## config.mk

```make
export PLATFORM = ihp-sg13g2
export DESIGN_NAME = instr_decoder
export DESIGN_NICKNAME = d
export VERILOG_FILES = /design/src/rtl/instr_decoder.sv
export SDC_FILE = /design/constraint.sdc
export NUM_CORES = 1
export LEC_CHECK = 0
export BUFFER_PORTS_ARGS = -buffer_cell sg13g2_buf_2
export CAP_MARGIN = 10
export CORE_AREA = 25 25 101 104
export DETAILED_ROUTE_END_ITERATION = 16
export DIE_AREA = 0 0 126 129
export PLACE_DENSITY = 0.77
export SLEW_MARGIN = 0
export SYNTH_ARGS = -nofsm -noshare
export SYNTH_HDL_FRONTEND = slang
export SYNTH_SLANG_ARGS = --single-unit
```

## constraint.sdc

```tcl
create_clock -name clk -period 1.3 [get_ports clk]
set_input_delay 0.13 -clock clk [delete_from_list [all_inputs] [get_ports clk]]
set_output_delay 0.13 -clock clk [all_outputs]
set_load 0.01 [all_outputs]
```

## src/rtl/instr_decoder.sv

```systemverilog
// Instruction register, fetch/execute phase bit, carry/zero flags and retired counter,
// with a one-hot decode of the IR opcode gated to the execute phase.
module instr_decoder #(
    parameter int CNT_W = 16
) (
    input  logic             clk,
    input  logic             rst_n,
    input  logic [7:0]       bus,
    input  logic             ir_ld,
    input  logic             sm_en,
    input  logic             cf_en,
    input  logic             zf_en,
    input  logic             cf_in,
    input  logic             zf_in,
    output logic [7:0]       ir,
    output logic             sm,
    output logic             mova,
    output logic             movb,
    output logic             movc,
    output logic             add,
    output logic             sub,
    output logic             and1,
    output logic             not1,
    output logic             rsr,
    output logic             rsl,
    output logic             jmp,
    output logic             jz,
    output logic             jc,
    output logic             in1,
    output logic             out1,
    output logic             nop,
    output logic             halt,
    output logic             z,
    output logic             c,
    output logic             halted,
    output logic [CNT_W-1:0] retired
);
    typedef enum logic {FETCH = 1'b0, EXEC = 1'b1} phase_e;

    phase_e           state_q, state_d;
    logic [7:0]       ir_q;
    logic             c_q, z_q, halted_q;
    logic [CNT_W-1:0] retired_q, retired_d;
    logic [15:0]      dec;
    logic             halt_exec, freeze;

    // A halt in EXEC freezes the phase and the counter on the very edge it is seen,
    // so the CPU parks in EXEC with the halt line held.
    assign halt_exec = (state_q == EXEC) && (ir_q[7:4] == 4'hF);
    assign freeze    = halted_q || halt_exec;

    always_comb begin
        state_d   = state_q;
        retired_d = retired_q;
        if (sm_en && !freeze) begin
            state_d = (state_q == FETCH) ? EXEC : FETCH;
            if (state_q == EXEC && retired_q != {CNT_W{1'b1}})
                retired_d = retired_q + CNT_W'(1);
        end
    end

    always_ff @(posedge clk or negedge rst_n) begin
        if (!rst_n) begin
            state_q   <= FETCH;
            ir_q      <= 8'h00;
            c_q       <= 1'b0;
            z_q       <= 1'b0;
            halted_q  <= 1'b0;
            retired_q <= '0;
        end else begin
            state_q   <= state_d;
            retired_q <= retired_d;
            if (halt_exec)
                halted_q <= 1'b1;
            if (!halted_q) begin
                if (ir_ld) ir_q <= bus;
                if (cf_en) c_q <= cf_in;
                if (zf_en) z_q <= zf_in;
            end
        end
    end

    // Lines stay dark during fetch so jumps never reach the control unit then.
    assign dec = (state_q == EXEC) ? (16'h0001 << ir_q[7:4]) : 16'h0000;

    assign {halt, nop, out1, in1, jc, jz, jmp, rsl,
            rsr, not1, and1, sub, add, movc, movb, mova} = dec;

    assign ir      = ir_q;
    assign sm      = (state_q == EXEC);
    assign z       = z_q;
    assign c       = c_q;
    assign halted  = halted_q;
    assign retired = retired_q;
endmodule

```

==> flow_summary.ini, run 1 <==
[final_layout]
area_delta_synth_final_pct = 28.2
nets = 235
fillCellCount = 333
final_area_um2 = 3240
drive_gt1_share_pct = 30.9
multiInputGateArea_um2 = 1090
antenna_cells = 0
register_area_um2 = 1370
finalNonFillerCells = 217

[logic_synthesis]
synth.distinct_cells = 23
synthCells = 139
seq_area_frac_synth_pct = 54.3
synth_nets = 155
synth-seq-cells = 28
synth_comb_area_leader = simple AND/OR/NAND/NOR gates
synth_xor_area_share_pct = 3.45
yosysWarningCount = 1
synthMuxAreaShare_pct = 9.34
synth_compound_area_share_pct = 4.67
yosys.area_share.simple_pct = 25.7
synthesis.area_um2 = 2530
avgSynthCellArea_um2 = 18.2

[placed_design]
dpl_cell_area_um2 = 3140
globalplace.congestion = 0.539
dp_hpwl_mm = 4.59
numPlacedInstances = 209
io_buffers = 59

[sta]
rsz0062_at_grt = false
drv_fanout = 0
holdWs_ps = 124
finalCritPeriodShare_pct = 93.0
skew_ps = 5.09
max_freq_mhz = 827
worst_pin_slew_ps = 222
drv_slew = 0
hold_viol = 0
setup_viol = 0
final.setup.tns_ps = 0
slew-limit-headroom_pct = 91.1
post-route-min-period_ps = 1210

[global_route]
metal3_usage_pct = 7.63
antenna_found_initial = 0
grt-ovfl-total = 0
grt_usage_pct = 4.62
use_metal2_pct = 11.3
grt_use_metal4_pct = 0
top_usage_layer = Metal2
grt_pass1_vias = 1199
grt_pass1_wl_mm = 8.11
grt_max_degree = 9

[floorplan]
num_tap_cells = 0
ios = 60
die_area_um2 = 16300
die_w_um = 126
start_util_pct = 44.3
core_region_area_um2 = 5700
die_height_um = 129
core.rowCount = 20

[worst_setup_path]
cp_num_buf_inv = 1
required_ps = 1380
crit_slowest_cell = nand4_1
path_depth = 5
path_delay_family = simple AND/OR/NAND/NOR gates
worstPathArrival_ps = 1290
cp_slowest_stage_delay_ps = 230
crit_fanout = 7
crit_type = flip-flop to flip-flop
cpMostUsedCell = nand4_1
ff2ff_path_depth = 5
crit_path_cell_trace = nand4_1 > nor4_2 > buf_2 > nand4_1 > xnor2_1
worstSetupEndpointType = flip-flop
cp-start-kind = flip-flop

[pwr]
leakage_nw = 168
power_density_nw_per_um2 = 855
ir_drop_mv = 7.00

[worst_hold_path]
hold_depth = 2
worstHoldPathType = input pin to flip-flop

[drt]
dr.pass1.iters = 4
postRouteAntennaNets = 0
vias_per_cell = 5.54
finalWirelength_mm = 5.55
vias = 1203
drc = 0
drtIter0Drc = 38
wl_per_cell_um = 25.6

[clocking]
path_clk_slew_ps = 50
clock_path_buffers = 2
clkSinkCount = 28
cts_tree = done
htree_levels = 2
clk_latency_ps = 190
clockRootBuffer = buf_4
cts_buffers = 5

[run]
maxCapViolCount = 0

[run_status]
status = finished, final reports clean
[final timing paths]
path | start | to | slack (ps)
min in group asynchronous | rst_n | retired[1] | 170
worst max-delay path | retired[2] | retired[10] | 90
worst min register to register | retired[9] | retired[9] | 300
worst max register to register | retired[2] | retired[10] | 90
worst min-delay path | bus[7] | ir[7] | 120
max in group asynchronous | rst_n | ir[5] | 840
[logic make-up (layout without fill, tap and decap cells)]
logic type	count (synthesis)	in the layout
AOI/OAI and AO/OA	13	13
xor gates and xnor gates	6	6
buffers and inverters	10	88
DFF	28	28
muxes	13	13
and+or+nand+nor	69	69
[cells in the final DEF, fill, tap and decap left out]
master    count
nand3b_1      3
nand2_1       9
buf_2        60
mux2_1       13
buf_4         5
nor3_1        8
and2_1        3
nand3_1       6
or3_1         1
nor2b_1       5
buf_1        18
and3_1        3
nor4_2        1
xor2_1        1
xnor2_1       5
dfrbpq_1     28
nor4_1        2
nand4_1       5
nor2_1       16
nand2b_1      3
o21ai_1       4
and4_1        3
or2_2         1
inv_1         5
a21oi_1       9
[synthesized netlist by cell type]
cell / count / area share (%)
nor4_2: 1 / 0.86
o21ai_1: 4 / 1.4
or3_1: 1 / 0.50
nor2_1: 16 / 4.6
buf_1: 5 / 1.4
and2_1: 3 / 1.1
nor3_1: 8 / 2.9
nand2b_1: 3 / 1.1
dfrbpq_1: 28 / 54
nor4_1: 2 / 0.86
xor2_1: 1 / 0.57
a21oi_1: 9 / 3.2
nand3b_1: 3 / 1.5
and3_1: 3 / 1.5
mux2_1: 13 / 9.3
and4_1: 3 / 1.7
nand2_1: 9 / 2.6
nor2b_1: 5 / 1.8
nand3_1: 6 / 2.2
inv_1: 5 / 1.1
nand4_1: 5 / 2.2
xnor2_1: 5 / 2.9
or2_2: 1 / 0.43
[layer usage]
layer	vias to the layer above	routed length, um
Metal5	-	0
Metal2	528	2940
Metal4	0	60
Metal3	6	2550
Metal1	669	-
[metrics by stage]
step	utilization, %	power (mW)	setup slack (ps)
CTS	56.4	2.80	80.3
global placement	55.1	2.47	163
finish	56.8	2.77	91.3
detailed placement	55.1	2.49	82.0
global route	56.8	2.92	5.30
floorplan	-	2.06	74.6
[registers in the layout, summed over array words and instances, names as in the netlist]
register,flops
retired,16
ir,8
c,1
halted,1
sm,1
z,1
[area by class of cell]
type | count | share of cell area, %
sequential | 28 | 42.4
multi-input combinational | 101 | 33.7
timing repair buffer | 78 | 20.9
clock buffer | 5 | 2.24
inverter | 5 | 0.841
[power by group]
part | internal (mW) | switching [mW]
Sequential | 1.50 | 0.130
Clock | 0.142 | 0.165
Combinational | 0.399 | 0.435
Total | 2.04 | 0.730
[what timing repair did]
action / in CTS / in global routing
resized for setup: 0 / 1
setup buffers: 0 / 3
hold buffers: 0 / 0
endpoints found under the setup margin: 0 / 1
No activity file was read; power rests on OpenSTA's default activity.
==> inputs of run 2 (changes only) <==
--- a/config.mk
+++ b/config.mk
@@ -7,10 +7,10 @@
 export LEC_CHECK = 0
 export BUFFER_PORTS_ARGS = -buffer_cell sg13g2_buf_2
 export CAP_MARGIN = 10
-export CORE_AREA = 25 25 101 104
+export CORE_AREA = 25 25 90 118
 export DETAILED_ROUTE_END_ITERATION = 16
-export DIE_AREA = 0 0 126 129
-export PLACE_DENSITY = 0.77
+export DIE_AREA = 0 0 115 143
+export PLACE_DENSITY = 0.76
 export SLEW_MARGIN = 0
 export SYNTH_ARGS = -nofsm -noshare
 export SYNTH_HDL_FRONTEND = slang
==> run 2 against run 1 <==
Against the previous run: combinational power about the same; via count increased by 2.0%; critical path type unchanged; clock skew decreased by 0.89 ps; die area increased by 1.2%; design area increased by 0.17%; count of clock-buffer cells in the layout unchanged; core utilization decreased by 1.2 points; maximum frequency decreased by 0.35%.
==> flow_summary.ini, run 2 (same netlist as run 1, synthesis figures left out) <==
[worst_setup_path]
crit_fanout = 5
cpMostUsedCell = buf_1
crit_path_cell_trace = nand3b_1 > buf_1 > nor3_1 > buf_1 > nand3_1 > xnor2_1
reg2reg_setup_slack_ps = 90
crit_type = flip-flop to flip-flop
path_delay_family = simple AND/OR/NAND/NOR gates
r2r-start = sm
required_ps = 1380
worstSetupEndpointType = flip-flop
cp_num_buf_inv = 2
crit_slowest_cell = dfrbpq_1
worstPathArrival_ps = 1300
ff2ff_path_depth = 6
cp-start-kind = flip-flop
rr_endpoint = retired[8]
cp_slowest_stage_delay_ps = 230

[placed_design]
globalplace.congestion = 0.581
io_buffers = 59
numPlacedInstances = 209
dp_hpwl_mm = 4.80

[pwr]
power_density_nw_per_um2 = 861
leakage_nw = 177
ir_drop_mv = 9.47

[floorplan]
die_w_um = 115
die_height_um = 143
core_region_area_um2 = 5840
ios = 60
start_util_pct = 43.3
die_area_um2 = 16400
core.rowCount = 24
num_tap_cells = 0

[final_layout]
final_common_cell = buf_2
largest_reg_flops = 16
finalNonFillerCells = 217
final_cell_mix = 63 x buf_2, 28 x dfrbpq_1, 16 x nor2_1
fillCellCount = 327
antenna_cells = 0
nets = 235
drive_gt1_share_pct = 32.3
final_util_pct = 55.6
area_delta_synth_final_pct = 28.4

[sta]
hold_viol = 0
final.setup.tns_ps = 0
worst_pin_slew_ps = 219
finalCritPeriodShare_pct = 93.3
drv_slew = 0
skew_ps = 4.19
drv_fanout = 0
post-route-min-period_ps = 1210
slew-limit-headroom_pct = 91.3
max_freq_mhz = 825
rsz0062_at_grt = false
setup_viol = 0

[global_route]
grt-ovfl-total = 0
grt_max_degree = 9
grt_pass1_wl_mm = 8.64
grt_usage_pct = 4.99
antenna_found_initial = 0
grt_pass1_vias = 1253

[drt]
dr.pass1.iters = 4
drtIter0Drc = 59
vias_per_cell = 5.65
drc = 0
vias = 1227
wl_metal3_mm = 2.65
finalWirelength_mm = 5.83
wl_per_cell_um = 26.9
postRouteAntennaNets = 0
drt-metal2-wl_mm = 3.12
wl_metal4_um = 64

[clocking]
htree_levels = 2
path_clk_slew_ps = 50
clkSinkCount = 28
clk_latency_ps = 200
cts_buffers = 5
ctsHoldBuffers = 0
clock_path_buffers = 2
clockRootBuffer = buf_4
cts_tree = done

[worst_hold_path]
whs_endpoint = c
worstHoldPathType = input pin to flip-flop
hold_depth = 2
hp-start = cf_in

[run]
maxCapViolCount = 0

[run_status]
status = finished, final reports clean
run 2: worst max path at each step:
stage,from,end,slack (ps),depth (start not counted)
after floorplan,retired[0],retired[14],70,4
after global placement,retired[2],retired[10],160,5
after detailed placement,retired[2],retired[10],110,5
after CTS,retired[2],retired[10],90,5
after global routing,sm,retired[10],20,5
final,sm,retired[8],90,6
run 2: layer usage:
layer	vias up	part of all wire, %	global-route usage (%)
Metal5	-	0	0
Metal4	0	1.1	0
Metal3	10	45	8.15
Metal2	549	53	12.3
Metal1	668	-	-
run 2: final cells by class:
class                      count  area [um^2]  area share [%]
multi-input combinational    101         1090            33.6
sequential                    28         1370            42.3
clock buffer                   5         72.6            2.24
inverter                       5         27.2           0.839
timing repair buffer          78          680            21.0
run 2: what timing repair did:
| action | 4_1_cts | 5_1_grt |
|---|---|---|
| setup buffers | 0 | 3 |
| resized for setup | 0 | 1 |
| endpoints found under the setup margin | 0 | 1 |
run 2: where the power goes:
part / internal (mW) / switching (mW)
combinational: 0.401 / 0.435
clock: 0.142 / 0.176
sequential: 1.50 / 0.141
total: 2.04 / 0.752
run 2: per-stage QoR:
step                      hold WS (ps)  instance area, um^2  worst slack [ps]  power, mW
after global routing               108                 3240              22.5       2.94
after floorplan                    227                 2530              74.6       2.06
after CTS                          113                 3220              90.6       2.81
after global placement             281                 3140               158       2.48
after detailed placement           292                 3140               106       2.50
final                              119                 3240              87.2       2.79
==> inputs of run 3 (changes only) <==
--- a/config.mk
+++ b/config.mk
@@ -11,6 +11,7 @@
 export DETAILED_ROUTE_END_ITERATION = 16
 export DIE_AREA = 0 0 115 143
 export PLACE_DENSITY = 0.76
+export RECOVER_POWER = 25
 export SLEW_MARGIN = 0
 export SYNTH_ARGS = -nofsm -noshare
 export SYNTH_HDL_FRONTEND = slang
==> run 3 against run 2 <==
Against the previous run: register-to-register slack about the same; non-clock buffer count unchanged; routed wire length grew 0.19%; core utilization down 0.093 points; flip-flop and latch count stayed put; worst hold slack improved by 1.2 ps; critical endpoint unchanged; first-iteration DRC count increased by 3.4%; power decreased by 0.11%; count of clock-buffer cells in the layout stayed put.
==> flow_summary.ini, run 3 (same netlist as run 1, synthesis figures left out) <==
[sta]
rsz0062_at_grt = false
final.setup.tns_ps = 0
slew-limit-headroom_pct = 91.6
skew_ps = 4.53
setup_viol = 0
post-route-min-period_ps = 1210
hold_viol = 0
max_freq_mhz = 825
drv_fanout = 0
drv_slew = 0
finalCritPeriodShare_pct = 93.2
worst_pin_slew_ps = 212

[worst_setup_path]
rr_endpoint = retired[8]
r2r-start = sm
required_ps = 1380
reg2reg_setup_slack_ps = 90
worstSetupEndpointType = flip-flop
ff2ff_path_depth = 6
crit_type = flip-flop to flip-flop
worstPathArrival_ps = 1290
cp-start-kind = flip-flop
crit_fanout = 5

[pwr]
ir_drop_mv = 9.44
total_power_mw = 2.79
leakage_nw = 177
power_density_nw_per_um2 = 862

[clocking]
cts_tree = done
clkSinkCount = 28
path_clk_slew_ps = 50
htree_levels = 2
clockRootBuffer = buf_4
clk_latency_ps = 200
clock_path_buffers = 2
cts_buffers = 5

[drt]
postRouteAntennaNets = 0
vias_per_cell = 5.61
wl_per_cell_um = 26.9
vias = 1217
drtIter0Drc = 61
drc = 0
dr.pass1.iters = 4
finalWirelength_mm = 5.84

[global_route]
antenna_found_initial = 0
grt_max_degree = 9
grt_pass1_wl_mm = 8.64
grt_usage_pct = 4.99
grt-ovfl-total = 0
grt_pass1_vias = 1253

[worst_hold_path]
whs_endpoint = c
worstHoldPathType = input pin to flip-flop
hold_depth = 2
hp-start = cf_in

[floorplan]
ios = 60
die_w_um = 115
die_area_um2 = 16400
die_height_um = 143
core.rowCount = 24
core_region_area_um2 = 5840
num_tap_cells = 0
start_util_pct = 43.3

[final_layout]
final_common_cell = buf_2
final_util_pct = 55.5
nets = 235
drive_gt1_share_pct = 30.9
antenna_cells = 0
area_delta_synth_final_pct = 28.2
final_cell_mix = 60 x buf_2, 28 x dfrbpq_1, 18 x buf_1
largest_reg_flops = 16

[run]
maxCapViolCount = 0

[run_status]
status = finished, final reports clean

[placed_design]
globalplace.congestion = 0.581
io_buffers = 59
dp_hpwl_mm = 4.80
[run 3: metal layers]
layer,vias to the layer above,track usage (%),wire (um)
Metal5,-,0,26
Metal4,2,0,102
Metal3,16,8.15,2620
Metal2,530,12.3,3090
Metal1,669,-,-
[run 3: worst max path at each step]
stage                          start     endpoint  slack (ps)  cells past startpoint
final                             sm   retired[8]          90                      6
after global placement    retired[2]  retired[10]         160                      5
after global routing              sm  retired[10]          20                      5
after CTS                 retired[2]  retired[10]          90                      5
after floorplan           retired[0]  retired[14]          70                      4
after detailed placement  retired[2]  retired[10]         110                      5
[run 3: area by class of cell]
class / count / area, um^2
fill: 329 / 2600
sequential: 28 / 1370
multi-input combinational: 101 / 1090
timing repair buffer: 78 / 675
clock buffer: 5 / 72.6
inverter: 5 / 27.2
[run 3: timing repair]
| action | 4_1_cts | 5_1_grt |
|---|---|---|
| hold buffers | 0 | 0 |
| resized for setup | 0 | 1 |
| endpoints found under the setup margin | 0 | 1 |
| setup buffers | 0 | 3 |
[run 3: where the power goes]
part	total, mW	internal, mW	switching [mW]
clock	0.316	0.142	0.173
combinational	0.835	0.400	0.435
sequential	1.64	1.50	0.143
total	2.79	2.04	0.751
[run 3: worst max-delay path: stages (launching register included)]
cell and delay (ps):
dfrbpq_1 240, nand3b_1 200, buf_1 120, nor3_1 170, buf_1 160, nand3_1 110
xnor2_1 100
[run 3: metrics by stage]
step	instance area [um^2]	worst slack, ps	hold WS [ps]	cells
floorplan	2530	74.6	227	139
global placement	3140	158	281	209
detailed placement	3140	106	292	209
CTS	3220	90.6	113	214
global route	3240	22.5	108	217
finish	3240	87.8	121	217
